**src/rtl/vga_watch_writer.sv**
```systemverilog
// vga_watch_writer
//
// On-screen watch engine for the VGA debug path. Every refresh interval it
// snapshots NUM_CH 32-bit probe channels and writes one text row per channel
// into the character display buffer: a change marker ('*' or ' ') followed by
// eight uppercase hex digits, one character per clock.
//
// Ports:
//   clk            in   single clock, rising edge
//   rst            in   asynchronous active-high reset
//   ch_data        in   NUM_CH*32 probe bus, channel k at [32k+31:32k]
//   freeze         in   sampled only in the snapshot cycle; keeps the old snapshot
//   display_wen    out  display buffer write enable
//   display_w_addr out  display buffer write address (ADDR_W bits, wraps)
//   display_w_data out  ASCII character
//   busy           out  high from the snapshot cycle through the last write
//   pass_done      out  one-cycle pulse right after the last write
//
// Handshake: the display buffer write port is fire-and-forget. A character is
// transferred on every rising edge where display_wen is high; there is no
// back-pressure. Address and data hold their last values while display_wen is low.

module vga_watch_writer #(
    parameter int NUM_CH         = 8,
    parameter int ADDR_W         = 12,
    parameter int BASE_ADDR      = 0,
    parameter int ROW_STRIDE     = 80,
    parameter int REFRESH_CYCLES = 1000
) (
    input  logic                  clk,
    input  logic                  rst,
    input  logic [NUM_CH*32-1:0]  ch_data,
    input  logic                  freeze,
    output logic                  display_wen,
    output logic [ADDR_W-1:0]     display_w_addr,
    output logic [7:0]            display_w_data,
    output logic                  busy,
    output logic                  pass_done
);

    localparam int CH_W  = (NUM_CH > 1) ? $clog2(NUM_CH) : 1;
    localparam int CNT_W = (REFRESH_CYCLES > 1) ? $clog2(REFRESH_CYCLES) : 1;

    localparam logic [CNT_W-1:0]  CNT_LAST = CNT_W'(REFRESH_CYCLES - 1);
    localparam logic [CH_W-1:0]   CH_LAST  = CH_W'(NUM_CH - 1);
    localparam logic [ADDR_W-1:0] BASE     = ADDR_W'(BASE_ADDR);
    localparam logic [ADDR_W-1:0] STRIDE   = ADDR_W'(ROW_STRIDE);
    localparam logic [7:0]        STAR     = 8'h2A;
    localparam logic [7:0]        SPACE    = 8'h20;

    typedef enum logic [1:0] {
        IDLE  = 2'd0,
        LATCH = 2'd1,
        WRITE = 2'd2
    } state_t;

    function automatic logic [7:0] hex_char(input logic [3:0] nib);
        // 0-9 -> '0'..'9'; 10-15 -> 'A'..'F' (0x37 + 10 = 0x41)
        if (nib < 4'd10) begin
            hex_char = 8'h30 + {4'h0, nib};
        end else begin
            hex_char = 8'h37 + {4'h0, nib};
        end
    endfunction

    // State and datapath registers
    state_t                 state, state_d;
    logic [CNT_W-1:0]       cnt, cnt_d;
    logic [CH_W-1:0]        ch_idx, ch_d;        // channel of the next character to emit
    logic [3:0]             col_idx, col_d;      // column of the next character to emit
    logic [ADDR_W-1:0]      row_addr, row_d;     // buffer address of column 0 of ch_idx
    logic                   last_out, last_d;    // output register holds the final character
    logic [NUM_CH*32-1:0]   shadow, shadow_d;
    logic [NUM_CH-1:0]      chg, chg_d;

    logic                   wen_d, busy_d, done_d;
    logic [ADDR_W-1:0]      addr_d;
    logic [7:0]             data_d;

    // Character source for the WRITE walk
    logic [31:0]            cur_word;
    logic                   cur_chg;
    logic [3:0]             cur_nib;
    logic                   first_chg;

    always_comb begin
        cur_word = '0;
        cur_chg  = 1'b0;
        for (int k = 0; k < NUM_CH; k++) begin
            if (ch_idx == CH_W'(k)) begin
                cur_word = shadow[k*32 +: 32];
                cur_chg  = chg[k];
            end
        end
        // Column 1 selects bits [31:28], column 8 selects [3:0]; column 0 shifts
        // everything out and is not used for digits.
        cur_nib = 4'(cur_word >> (6'd32 - {col_idx, 2'b00}));
    end

    always_comb begin
        state_d  = state;
        cnt_d    = cnt;
        ch_d     = ch_idx;
        col_d    = col_idx;
        row_d    = row_addr;
        last_d   = last_out;
        shadow_d = shadow;
        chg_d    = chg;
        wen_d    = 1'b0;
        addr_d   = display_w_addr;
        data_d   = display_w_data;
        busy_d   = busy;
        done_d   = 1'b0;

        // The first marker is emitted on the same edge that updates shadow/chg,
        // so it is derived from the live inputs rather than the registers.
        first_chg = !freeze && (ch_data[31:0] != shadow[31:0]);

        case (state)
            IDLE: begin
                busy_d = 1'b0;
                if (cnt == CNT_LAST) begin
                    state_d = LATCH;
                    busy_d  = 1'b1;
                end else begin
                    cnt_d = cnt + 1'b1;
                end
            end

            LATCH: begin
                if (freeze) begin
                    chg_d = '0;
                end else begin
                    shadow_d = ch_data;
                    for (int k = 0; k < NUM_CH; k++) begin
                        chg_d[k] = (ch_data[k*32 +: 32] != shadow[k*32 +: 32]);
                    end
                end
                wen_d   = 1'b1;
                addr_d  = BASE;
                data_d  = first_chg ? STAR : SPACE;
                ch_d    = '0;
                col_d   = 4'd1;
                row_d   = BASE;
                last_d  = 1'b0;
                state_d = WRITE;
            end

            WRITE: begin
                if (last_out) begin
                    state_d = IDLE;
                    cnt_d   = '0;
                    busy_d  = 1'b0;
                    done_d  = 1'b1;
                end else begin
                    wen_d  = 1'b1;
                    addr_d = row_addr + ADDR_W'(col_idx);
                    data_d = (col_idx == 4'd0) ? (cur_chg ? STAR : SPACE) : hex_char(cur_nib);
                    if (col_idx == 4'd8) begin
                        if (ch_idx == CH_LAST) begin
                            last_d = 1'b1;
                        end else begin
                            col_d = 4'd0;
                            ch_d  = ch_idx + 1'b1;
                            row_d = row_addr + STRIDE;
                        end
                    end else begin
                        col_d = col_idx + 1'b1;
                    end
                end
            end

            default: begin
                state_d = IDLE;
            end
        endcase
    end

    always_ff @(posedge clk or posedge rst) begin
        if (rst) begin
            state          <= IDLE;
            cnt            <= '0;
            ch_idx         <= '0;
            col_idx        <= '0;
            row_addr       <= '0;
            last_out       <= 1'b0;
            shadow         <= '0;
            chg            <= '0;
            display_wen    <= 1'b0;
            display_w_addr <= '0;
            display_w_data <= '0;
            busy           <= 1'b0;
            pass_done      <= 1'b0;
        end else begin
            state          <= state_d;
            cnt            <= cnt_d;
            ch_idx         <= ch_d;
            col_idx        <= col_d;
            row_addr       <= row_d;
            last_out       <= last_d;
            shadow         <= shadow_d;
            chg            <= chg_d;
            display_wen    <= wen_d;
            display_w_addr <= addr_d;
            display_w_data <= data_d;
            busy           <= busy_d;
            pass_done      <= done_d;
        end
    end

endmodule

```
**config.mk**
```make
export PLATFORM = ihp-sg13g2
export DESIGN_NAME = vga_watch_writer
export DESIGN_NICKNAME = d
export VERILOG_FILES = /design/src/rtl/vga_watch_writer.sv
export SDC_FILE = /design/constraint.sdc
export NUM_CORES = 1
export LEC_CHECK = 0
export BUFFER_PORTS_ARGS = -buffer_cell sg13g2_buf_2
export CAP_MARGIN = 30
export CORE_ASPECT_RATIO = 0.8
export CORE_MARGIN = 30
export CORE_UTILIZATION = 53
export CTS_CLUSTER_DIAMETER = 200
export DETAILED_ROUTE_END_ITERATION = 12
export GPL_ROUTABILITY_DRIVEN = 0
export PLACE_DENSITY = 0.79
export SYNTH_ARGS = -nofsm -noshare
export SYNTH_HDL_FRONTEND = slang
export SYNTH_SLANG_ARGS = --single-unit
```
**constraint.sdc**
```tcl
create_clock -name clk -period 6.4 [get_ports clk]
set_clock_uncertainty 0.2 [all_clocks]
set_input_delay 1.28 -clock clk [delete_from_list [all_inputs] [get_ports clk]]
set_output_delay 1.28 -clock clk [all_outputs]
set_load 0.01 [all_outputs]
```
==> qor.txt, run 1 <==
OUTCOME
----------------------------------------------------------------------------------------
Run status ................................................................ complete, no violations

FINISH
----------------------------------------------------------------------------------------
Diode insertion count for antenna repair ..................................            0
Total number of nets in the final design ..................................        2,198
Share of post-route cells with drive strength above 1 .....................        0.179
P&R area growth vs syn ....................................................        12.7%

POWER
----------------------------------------------------------------------------------------
Leakage ...................................................................      1750 nW
P_sw ......................................................................     0.770 mW
Switching power as a share of total power .................................        0.164
Worst vdd ir ..............................................................    0.00331 V
Share of total power in sequential cells ..................................        0.597
Power per standard cell area ..............................................  128 mW/mm^2
Fraction of power consumed by the clock network ...........................        0.341
Logic pwr share ...........................................................        0.062
Internal Pwr Total ........................................................      3.92 mW

DRT
----------------------------------------------------------------------------------------
Number of violations reported at the end of detailed-routing iteration 0 ..        1,107
Via density ...............................................................         7.05
Number of vias in the routed layout .......................................       13,700
DRC .......................................................................            0
Detailed Route WL .........................................................    83,800 um
First-pass DRT Iterations .................................................            6
WL/cell ...................................................................      43.2 um
Routed Antenna Nets .......................................................            0

YOSYS
----------------------------------------------------------------------------------------
Post-synthesis cell type count ............................................           38
Cell with the most instances after synthesis ..............................       mux2_1
Largest family of logic cells by synthesized area ......................... multiplexers
Fraction of synthesized cell area in xor and xnor cells ...................        0.118
Synth area leaders ........................................................ dfrbpq_1 (47%), mux2_1 (18%), xnor2_1 (12%)
Top flip-flop cell by instance count after synthesis ......................     dfrbpq_1
Portion of netlist area occupied by mux cells .............................        0.195
Warning count from the yosys run ..........................................            1
Share of the synthesized area in compound gates (AO/OA/AOI/OAI) ...........       0.0669
Most numerous cell types in the synthesized netlist ....................... mux2_1 (317), dfrbpq_1 (314), xnor2_1 (260)
Library cell occupying the most area in the post-synthesis netlist ........     dfrbpq_1
FF+latch count, synth .....................................................          314
Syn_nets ..................................................................        1,819
Simple-gate share of the synthesized area .................................       0.0885
Top-area cell type share of the netlist area ..............................        0.474
Post-synthesis instance area .............................................. 0.0324 sq mm
Fraction of the yosys area taken by sequential cells ......................        0.474
Post-synthesis area per instance ..........................................   20.8 sq um
Count of mapped cells out of synthesis ....................................        1,560

DIE
----------------------------------------------------------------------------------------
Die outline area .......................................................... 0.0947 sq mm
Core ar. .................................................................. 0.0605 sq mm
Row count .................................................................           58
Initial standard-cell utilization of the core .............................        0.536
Number of well taps .......................................................            0
Count of boundary I/O pins ................................................          282
Chip Height ...............................................................       281 um
Die Span X ................................................................       337 um

RUN
----------------------------------------------------------------------------------------
Max-cap violation count ...................................................            0

CRITICAL PATH
----------------------------------------------------------------------------------------
CP max stage cell .........................................................       nor2_1
Internal reg-to-reg setup slack ...........................................      3.42 ns
Critical Path, Cell by Cell ............................................... buf_2, nor2_1, buf_1, buf_1, buf_1, buf_1, buf_1, buf_1, mux2_1
Beginning of the worst register-to-register path ..........................    ch_idx[1]
CP startpoint kind ........................................................    input pin
Critical path arrival .....................................................      3.28 ns
Required @ worst endpoint .................................................      6.39 ns
Top delay family on crit path ............................................. buffers and inverters
Critical path buffer and inverter count ...................................            7
Delay of the slowest critical-path stage ..................................      0.33 ns
Critical path fanouts, max ................................................            8
Number of logic stages on the critical path including buffering ...........            9
Critical Path End Type ....................................................     register
Worst reg-to-reg path cell count ..........................................           13
Worst R2R End ............................................................. display_w_data[5]
WS Path Type ..............................................................    in -> reg
Most common cell on crit path .............................................        buf_1

STA
----------------------------------------------------------------------------------------
Unrepaired setup endpoints after global routing ...........................           no
Min Hold Slack ............................................................    0.0845 ns
Worst slew margin .........................................................        0.827
Final total negative setup slack ..........................................         0 ns
Time the worst path needs with I/O delays and setup .......................      3.28 ns
Finish-stage setup viols ..................................................            0
Achievable frequency ......................................................      304 MHz
Total count of hold-check failures in the final report ....................            0
Portion of the clock cycle consumed by the worst path in the final layout .        0.513
Final-report max-slew violation count .....................................            0
Max-fanout violation count ................................................            0
Slew at the pin closest to its max-slew limit .............................     0.433 ns

GLOBAL ROUTING
----------------------------------------------------------------------------------------
Global-route track usage on Metal2 ........................................        0.248
Via count of the first global-routing pass ................................       14,000
Maximum number of pins on one net before global-route repair ..............            9
Total gr overflow .........................................................            0
Metal3 track demand over resource .........................................        0.199
Metal4 track utilization from global routing ..............................      0.00167
All-Layer GR Usage ........................................................        0.112
Busiest layer in global routing ...........................................       Metal2
Wire length of the first global-routing pass ..............................   117,000 um
Initial antenna violation count ...........................................            0

CTS
----------------------------------------------------------------------------------------
TritonCTS clock tree ......................................................        built
CTS H-Tree Depth ..........................................................            3
Clock latency on the worst-skew pair ......................................      0.32 ns
TritonCTS sink count ......................................................          314
Root buffer selected by CTS ...............................................        buf_8
Clock-pin slew of the registers on the worst-case setup and hold paths ....      0.02 ns
Inserted Clock Buffers ....................................................           49
Hold-fix buffers at CTS ...................................................            0
Number of buffers on the longest clock path ...............................            3
Setup fix buffers added after clock tree synthesis ........................            0
CTS resizes ...............................................................            0

PLACEMENT
----------------------------------------------------------------------------------------
Sum of net half-perimeters after detailed placement .......................    70,800 um
Port Buffers ..............................................................          280

MIN PATH
----------------------------------------------------------------------------------------
Hold Path Origin .......................................................... display_w_addr[11]
Endpoint of the worst hold path ........................................... display_w_addr[11]
Path type of the worst min-delay path .....................................   reg -> reg
Worst Hold Depth ..........................................................            2

==> power groups by stage <==
stage / clock [mW] / combinational (mW) / sequential [mW]
floorplan: 0 / 0.158 / 2.81
global placement: 0 / 0.276 / 2.81
detailed placement: 0 / 0.282 / 2.82
CTS: 1.60 / 0.285 / 2.80
global route: 1.67 / 0.309 / 2.80
finish: 1.60 / 0.289 / 2.80
==> worst register-to-register path, stage by stage, from the launching register on <==
cell	delay [ns]
dfrbpq_1	0.23
buf_1	0.19
buf_1	0.18
buf_1	0.17
buf_1	0.20
buf_1	0.32
mux4_1	0.38
mux2_1	0.17
o21ai_1	0.13
a21o_1	0.10
o21ai_1	0.12
a22oi_1	0.19
nand3b_1	0.16
a21o_1	0.12
==> metal layers <==
layer / wire, um / share of wire
Metal5: 752 / 0.0090
Metal4: 3660 / 0.044
Metal3: 40700 / 0.49
Metal2: 38700 / 0.46
==> flip-flops by register name, summed over array words and instances, names as in the netlist <==
name and count:
display_wen 1, state 2, row_addr 8, shadow 256
display_w_addr 12, last_out 1, display_w_data 7, pass_done 1
busy 1, chg 8, cnt 10, col_idx 4
ch_idx 3
==> cell usage in the layout, fill, tap and decap left out <==
cell	count
mux2_1	317
dfrbpq_1	314
buf_2	280
xnor2_1	260
buf_1	161
nand4_1	70
o21ai_1	60
a21oi_1	45
nand2_1	43
a22oi_1	42
buf_16	41
nor2_1	35
a221oi_1	34
nand3_1	31
inv_1	30
a21o_1	20
nor2b_1	18
and2_1	18
nand2b_1	17
nor4_1	16
mux4_1	15
nor3_1	13
nand3b_1	11
nor2_2	9
buf_8	9
or3_1	5
and3_1	5
or2_1	5
xor2_1	3
and4_1	2
inv_4	2
inv_2	2
nor2b_2	1
a21oi_2	1
or4_1	1
nor4_2	1
tielo	1
==> stage by stage <==
step	worst slack, ns	std cells	cell area, sq um	power (mW)	utilization
2_1_floorplan	2.04	1560	32400	2.96	-
3_3_place_gp	2.90	1888	34500	3.09	0.570
3_5_place_dp	2.81	1888	34500	3.10	0.570
4_1_cts	3.16	1938	36600	4.68	0.604
5_1_grt	3.02	1938	36600	4.78	0.604
6_report	3.12	1938	36600	4.69	0.604
==> worst max-delay path by stage <==
| stage | endpoint | slack, ns | startpoint |
|---|---|---|---|
| finish | shadow[187] | 3.12 | freeze |
| global placement | shadow[172] | 2.90 | freeze |
| floorplan | busy | 2.04 | rst |
| detailed placement | shadow[187] | 2.81 | freeze |
| CTS | shadow[187] | 3.16 | freeze |
| global route | shadow[59] | 3.02 | freeze |
==> cell type report <==
| cell class | instances | area [sq um] |
|---|---|---|
| clock buffer | 50 | 2070 |
| fill | 2944 | 24000 |
| inverter | 34 | 200 |
| multi-input combinational | 1098 | 15200 |
| sequential | 314 | 15400 |
| tie | 1 | 7.26 |
| timing repair buffer | 441 | 3710 |
==> cells by family (layout without fill, tap and decap cells) <==
| logic type | after synthesis | in the layout |
|---|---|---|
| muxes | 332 | 332 |
| xor gates and xnor gates | 263 | 263 |
| and+or+nand+nor | 301 | 301 |
| other | 1 | 1 |
| buffers and inverters | 147 | 525 |
| DFF | 314 | 314 |
| AOI/OAI and AO/OA | 202 | 202 |
Power figures use the tool's default switching activity.
==> run 2, diff against run 1 <==
- clock period: 6.4 -> 3 ns (I/O delays scaled with it)
==> run 2 against run 1 <==
Effect of this change:
- cell area rose by 0.21%
- critical endpoint is now display_w_data[5]
- sequential power up 110%
- via count is 2.1% higher
- largest power group unchanged
- setup slack got worse by 2.7 ns
- die area unchanged
- critical path depth is 3 higher
==> qor.txt, run 2 (synthesized netlist as in run 1, its figures left out) <==
FINISH
----------------------------------------------------------------------------------------
Total number of nets in the final design ..................................        2,204   +0.27%
Most used cells in the layout excluding fill and tap cells ................ mux2_1 (317), dfrbpq_1 (314), buf_2 (292)
Count of non-filler cells in the finished layout ..........................        1,944   +0.31%
Leading cell type in the layout, fill and taps excluded ...................       mux2_1
Register with the most flip-flops .........................................       shadow
Final design area excluding fillers ....................................... 0.0366 sq mm   +0.21%
Max reg flops .............................................................          256   unchanged
FF+latch area ............................................................. 0.0154 sq mm   unchanged
Footprint of the multi-input gates ........................................ 0.0152 sq mm   unchanged
Diode insertion count for antenna repair ..................................            0   unchanged
Share of post-route cells with drive strength above 1 .....................        0.185   +0.00614
Layout filler cell count ..................................................        2,958   +0.48%
Largest registers ......................................................... shadow x256, display_w_addr x12, cnt x10
P&R area growth vs syn ....................................................        13.0%

DIE
----------------------------------------------------------------------------------------
Chip Height ...............................................................       281 um   unchanged
Row count .................................................................           58   unchanged
Die Span X ................................................................       337 um   unchanged
Initial standard-cell utilization of the core .............................        0.536   unchanged
Die outline area .......................................................... 0.0947 sq mm   unchanged
Count of boundary I/O pins ................................................          282   unchanged
Number of well taps .......................................................            0   unchanged
Core ar. .................................................................. 0.0605 sq mm   unchanged

STA
----------------------------------------------------------------------------------------
Time the worst path needs with I/O delays and setup .......................      2.54 ns
Portion of the clock cycle consumed by the worst path in the final layout .        0.847
Slew at the pin closest to its max-slew limit .............................     0.450 ns   +0.0172 ns
Finish-stage setup viols ..................................................            0   unchanged
Max-fanout violation count ................................................            0   unchanged
Worst slew margin .........................................................        0.821   -0.00685
Smallest setup slack after layout .........................................     0.458 ns   -2.66 ns
Final total negative setup slack ..........................................         0 ns   unchanged
Final-report max-slew violation count .....................................            0   unchanged
Achievable frequency ......................................................      393 MHz
Unrepaired setup endpoints after global routing ...........................           no
Total count of hold-check failures in the final report ....................            0   unchanged

DRT
----------------------------------------------------------------------------------------
DRC .......................................................................            0   unchanged
Via density ...............................................................         7.18   +1.8%
Number of violations reported at the end of detailed-routing iteration 0 ..        1,164   +5.1%
Number of vias in the routed layout .......................................       13,900   +2.1%
WL/cell ...................................................................      44.6 um   +3.2%
Routed Antenna Nets .......................................................            0   unchanged
Detailed Route WL .........................................................    86,700 um   +3.5%
First-pass DRT Iterations .................................................            4   -2

POWER
----------------------------------------------------------------------------------------
Leakage ...................................................................      1750 nW   -0.31%
Worst vdd ir ..............................................................    0.00591 V   +79%
Power per standard cell area ..............................................  274 mW/mm^2   +110%

CRITICAL PATH
----------------------------------------------------------------------------------------
Required @ worst endpoint .................................................      3.00 ns   -3.39 ns
CP startpoint kind ........................................................     register
WS Path Type ..............................................................   reg -> reg
Critical path arrival .....................................................      2.54 ns   -0.74 ns
Critical path fanouts, max ................................................            8   unchanged
Critical Path End Type ....................................................     register

PLACEMENT
----------------------------------------------------------------------------------------
DP Area ................................................................... 0.0346 sq mm   +0.22%
Sum of net half-perimeters after detailed placement .......................    73,300 um   +3.5%
Count of placed standard cells including taps .............................        1,894   +0.32%
Dpl ws ....................................................................     0.584 ns   -2.23 ns
Port Buffers ..............................................................          280   unchanged

CTS
----------------------------------------------------------------------------------------
Hold-fix buffers at CTS ...................................................            0   unchanged
Clock latency on the worst-skew pair ......................................      0.32 ns   about the same
Inserted Clock Buffers ....................................................           49   unchanged
TritonCTS clock tree ......................................................        built
CTS resizes ...............................................................            0   unchanged
TritonCTS sink count ......................................................          314   unchanged
Number of buffers on the longest clock path ...............................            3   unchanged
Setup fix buffers added after clock tree synthesis ........................            0   unchanged
Clock-pin slew of the registers on the worst-case setup and hold paths ....      0.03 ns   about the same
Root buffer selected by CTS ...............................................        buf_8
CTS H-Tree Depth ..........................................................            3   unchanged

GLOBAL ROUTING
----------------------------------------------------------------------------------------
Total gr overflow .........................................................            0   unchanged
Wire length of the first global-routing pass ..............................   121,000 um   +3.1%
Maximum number of pins on one net before global-route repair ..............            9   unchanged
Via count of the first global-routing pass ................................       14,400   +3.0%
Initial antenna violation count ...........................................            0   unchanged
All-Layer GR Usage ........................................................        0.116   +0.00405

RUN
----------------------------------------------------------------------------------------
Max-cap violation count ...................................................            0   unchanged

MIN PATH
----------------------------------------------------------------------------------------
Path type of the worst min-delay path .....................................   reg -> reg

OUTCOME
----------------------------------------------------------------------------------------
Run status ................................................................ complete, no violations

## run 2: routing by layer
layer	wire [um]	track usage
Metal4	4920	0.00507
Metal2	38100	0.249
Metal5	1150	0.00293
Metal3	42600	0.209
## run 2: worst max-delay path: stages, from the launching register on
cell      delay, ns
dfrbpq_1       0.27
buf_1          0.21
buf_1          0.22
buf_1          0.21
buf_1          0.20
mux2_1         0.16
a21oi_1        0.07
o21ai_1        0.05
o21ai_1        0.09
o21ai_1        0.21
a22oi_1        0.19
nand3b_1       0.20
a21o_1         0.14
## run 2: worst paths after layout
check                           cells after the start  startpoint                end  slack [ns]
worst max-delay path                               12   ch_idx[2]  display_w_data[5]        0.46
worst min-delay path                                1      cnt[7]             cnt[7]        0.09
worst max register to register                     12   ch_idx[2]  display_w_data[5]        0.46
worst min register to register                      1      cnt[7]             cnt[7]        0.09
max in group asynchronous                           6         rst         shadow[74]        1.43
min in group asynchronous                           3         rst  display_w_addr[0]        0.49
## run 2: metrics by stage
step	util	total power, mW	hold slack (ns)
floorplan	-	6.29	0.0611
global placement	0.571	6.60	0.0765
detailed placement	0.571	6.62	0.0828
CTS	0.605	10.0	0.0900
global route	0.605	10.2	0.105
finish	0.605	10.0	0.0860
## run 2: layout make-up
type	count	area share
timing repair buffer	447	0.103
clock buffer	50	0.0566
tie	1	0.000198
sequential	314	0.420
inverter	34	0.00555
multi-input combinational	1098	0.415
## run 2: where the power goes
| group | switching [mW] | internal [mW] | total [mW] |
|---|---|---|---|
| combinational | 0.287 | 0.326 | 0.614 |
| clock | 1.23 | 2.20 | 3.43 |
| sequential | 0.155 | 5.83 | 5.98 |
==> run 3, diff against run 2 <==
- ABC_AREA: unset -> 1
- clock period: 3 -> 2.17 ns (I/O delays scaled with it)
==> run 3 against run 2 <==
Effect of this change:
- combinational power increased by 46%
- final cell count grew 25%
- global-route usage is 0.69 points higher
- synthesized cell count is 27% higher
- sequential share of layout area down 0.93 points
- utilization increased by 1.4 points
- first-iteration DRC count is 19% higher
- highest routed layer unchanged
==> qor.txt, run 3 <==
OUTCOME
----------------------------------------------------------------------------------------
Run status ................................................................ complete, no violations

DRT
----------------------------------------------------------------------------------------
Number of violations reported at the end of detailed-routing iteration 0 ..        1,382   +19%
DRC .......................................................................            0   unchanged
Via density ...............................................................         6.74   -6.0%
Number of vias in the routed layout .......................................       16,300   +17%
Sum of Metal4 wire segment lengths after detailed routing .................      6700 um   +36%
Detailed Route WL .........................................................    92,600 um   +6.8%
Metal2 wire length ........................................................    40,700 um   +7.0%
Metal3 WL post-DR .........................................................    43,700 um   +2.6%
WL/cell ...................................................................      38.2 um   -14%
First-pass DRT Iterations .................................................            5   +1
Routed Antenna Nets .......................................................            0   unchanged

CRITICAL PATH
----------------------------------------------------------------------------------------
Required @ worst endpoint .................................................      2.16 ns   -0.84 ns
Startpoint of the worst setup timing path .................................    ch_idx[1]
Internal reg-to-reg setup slack ...........................................      0.07 ns   -0.39 ns
Worst reg-to-reg path cell count ..........................................           20   +8
Critical path fanouts, max ................................................            8   unchanged
Beginning of the worst register-to-register path ..........................    ch_idx[1]
CP startpoint kind ........................................................     register
Worst R2R End ............................................................. display_w_data[1]
WS Path Type ..............................................................   reg -> reg
Critical Path End Type ....................................................     register
Critical path arrival .....................................................      2.09 ns   -0.45 ns

DIE
----------------------------------------------------------------------------------------
Die outline area .......................................................... 0.0946 sq mm   about the same
Row count .................................................................           58   unchanged
Count of boundary I/O pins ................................................          282   unchanged
Chip Height ...............................................................       281 um   about the same
Core ar. .................................................................. 0.0605 sq mm   unchanged
Number of well taps .......................................................            0   unchanged
Die Span X ................................................................       336 um   about the same
Initial standard-cell utilization of the core .............................        0.535   about the same

STA
----------------------------------------------------------------------------------------
Smallest setup slack after layout .........................................    0.0723 ns   -0.386 ns
Unrepaired setup endpoints after global routing ...........................           no
Worst slew margin .........................................................        0.867   +0.0461
Slew at the pin closest to its max-slew limit .............................     0.334 ns   -0.116 ns
Time the worst path needs with I/O delays and setup .......................      2.10 ns   -0.444 ns
Achievable frequency ......................................................      477 MHz   +21%
Final-report max-slew violation count .....................................            0   unchanged
Finish-stage setup viols ..................................................            0   unchanged
Total count of hold-check failures in the final report ....................            0   unchanged
Portion of the clock cycle consumed by the worst path in the final layout .        0.967   +0.119
Final total negative setup slack ..........................................         0 ns   unchanged
Max-fanout violation count ................................................            0   unchanged

YOSYS
----------------------------------------------------------------------------------------
Fraction of the yosys area taken by sequential cells ......................        0.475   about the same
Most numerous cell types in the synthesized netlist ....................... nand2_1 (344), dfrbpq_1 (314), o21ai_1 (212)
FF+latch count, synth .....................................................          314   unchanged
Warning count from the yosys run ..........................................            1   unchanged
Syn_nets ..................................................................        2,237   +23%
Top-area cell type share of the netlist area ..............................        0.475   about the same
Count of mapped cells out of synthesis ....................................        1,978   +27%
Synth area leaders ........................................................ dfrbpq_1 (47%), mux2_1 (8.3%), nand2_1 (7.7%)
Cell with the most instances after synthesis ..............................      nand2_1
Top flip-flop cell by instance count after synthesis ......................     dfrbpq_1
Post-synthesis area per instance ..........................................   16.4 sq um   -21%
Library cell occupying the most area in the post-synthesis netlist ........     dfrbpq_1
Post-synthesis cell type count ............................................           38   unchanged
Post-synthesis instance area .............................................. 0.0324 sq mm   about the same

FINISH
----------------------------------------------------------------------------------------
Share of post-route cells with drive strength above 1 .....................        0.192   +0.00716
Largest registers ......................................................... shadow x256, display_w_addr x12, cnt x10
Diode insertion count for antenna repair ..................................            0   unchanged
P&R area growth vs syn ....................................................        15.7%
Leading cell type in the layout, fill and taps excluded ...................      nand2_1
Most used cells in the layout excluding fill and tap cells ................ nand2_1 (344), dfrbpq_1 (312), buf_2 (309)
Final design area excluding fillers ....................................... 0.0375 sq mm   +2.3%
Total number of nets in the final design ..................................        2,684   +22%
Max reg flops .............................................................          256   unchanged
Register with the most flip-flops .........................................       shadow
Count of non-filler cells in the finished layout ..........................        2,424   +25%

PLACEMENT
----------------------------------------------------------------------------------------
Port Buffers ..............................................................          280   unchanged
DP Area ................................................................... 0.0353 sq mm   +2.1%
Sum of net half-perimeters after detailed placement .......................    78,100 um   +6.5%
Count of placed standard cells including taps .............................        2,363   +25%
Dpl ws ....................................................................    0.0306 ns   -0.554 ns

MIN PATH
----------------------------------------------------------------------------------------
Endpoint of the worst hold path ........................................... display_w_addr[1]
Hold Path Origin .......................................................... display_w_addr[1]
Worst Hold Depth ..........................................................            2   +1
Path type of the worst min-delay path .....................................   reg -> reg

POWER
----------------------------------------------------------------------------------------
Internal Pwr Total ........................................................      11.4 mW   +37%
Switching power as a share of total power .................................        0.172   +0.00536
P_sw ......................................................................      2.37 mW   +42%
Logic pwr share ...........................................................        0.065   +0.004
Worst vdd ir ..............................................................     0.0219 V   +270%
Share of total power in sequential cells ..................................        0.592   -0.005
Leakage ...................................................................      1690 nW   -3.1%
Power per standard cell area ..............................................  368 mW/mm^2   +35%
Fraction of power consumed by the clock network ...........................        0.343   about the same

GLOBAL ROUTING
----------------------------------------------------------------------------------------
Initial antenna violation count ...........................................            0   unchanged
Wire length of the first global-routing pass ..............................   130,000 um   +7.3%
Via count of the first global-routing pass ................................       16,100   +12%
Maximum number of pins on one net before global-route repair ..............            9   unchanged
Total gr overflow .........................................................            0   unchanged
All-Layer GR Usage ........................................................        0.123   +0.00688

CTS
----------------------------------------------------------------------------------------
Root buffer selected by CTS ...............................................        buf_8
TritonCTS sink count ......................................................          314   unchanged
Clock-pin slew of the registers on the worst-case setup and hold paths ....      0.03 ns   about the same
Clock latency on the worst-skew pair ......................................      0.32 ns   about the same
Inserted Clock Buffers ....................................................           49   unchanged
TritonCTS clock tree ......................................................        built
CTS H-Tree Depth ..........................................................            3   unchanged
Hold-fix buffers at CTS ...................................................            0   unchanged
Number of buffers on the longest clock path ...............................            3   unchanged

RUN
----------------------------------------------------------------------------------------
Max-cap violation count ...................................................            0   unchanged

[run 3: final cells by class]
cell class | count | area [sq um]
Tie cell | 1 | 7.26
Multi-Input combinational cell | 1352 | 14400
Fill cell | 3035 | 23000
Inverter | 218 | 1280
Sequential cell | 314 | 15400
Clock buffer | 50 | 2070
Timing Repair Buffer | 489 | 4350
[run 3: worst max path at each step]
stage,endpoint,cells past startpoint
final,display_w_data[1],20
after global routing,display_w_data[1],16
after CTS,display_w_data[1],20
after detailed placement,display_w_data[1],20
after global placement,display_w_data[1],16
after floorplan,display_w_data[1],20
[run 3: repair_timing]
action,CTS,global route
endpoints found under the setup margin,0,8
hold endpoints to repair,0,0
gates resized for setup,0,11
setup buffers,0,11
[run 3: logic make-up after synthesis]
group	Yosys count	synth area share
other	1	0.000224
buffers and inverters	311	0.0816
XOR/XNOR	200	0.0896
AND/OR/NAND/NOR	667	0.170
multiplexers	149	0.0835
AO/OA/AOI/OAI	336	0.100
flip-flops	314	0.475
[run 3: worst max-delay path, cell delays in order, from the launching register on]
cell and delay, ns:
dfrbpq_2 0.26, buf_2 0.13, nor3_1 0.05, buf_2 0.12, buf_2 0.13, nand2_1 0.08, nand2_1 0.06, nor2_1 0.08
nand2_1 0.06, nand2_1 0.04, nand2_1 0.06, nor2b_1 0.10, nand2_2 0.06, nand3_1 0.07, buf_1 0.12, nand2_2 0.08
nor3_2 0.09, nor2b_2 0.05, nand2_2 0.03, nand2_2 0.05, a21oi_2 0.06
[run 3: power groups by stage]
| stage | Sequential, mW | Clock (mW) | Combinational (mW) |
|---|---|---|---|
| final | 8.17 | 4.74 | 0.895 |
| after global routing | 8.18 | 4.91 | 0.955 |
| after CTS | 8.16 | 4.72 | 0.876 |
| after detailed placement | 8.22 | 0 | 0.865 |
| after global placement | 8.21 | 0 | 0.835 |
| after floorplan | 8.12 | 0 | 0.463 |
[run 3: metrics by stage]
step / util / hold slack, ns / total power, mW
4_1_cts: 0.617 / 0.0653 / 13.8
6_report: 0.619 / 0.0850 / 13.8
5_1_grt: 0.619 / 0.0591 / 14.0
3_3_place_gp: 0.583 / 0.0761 / 9.05
2_1_floorplan: - / 0.0644 / 8.59
3_5_place_dp: 0.583 / 0.0835 / 9.08
[run 3: per-layer routing]
metal / global-route usage / vias up / share of wire
Metal5: 0.00509 / - / 0.016
Metal4: 0.00767 / 79 / 0.072
Metal3: 0.213 / 953 / 0.47
Metal2: 0.270 / 7627 / 0.44
Metal1: - / 7686 / -
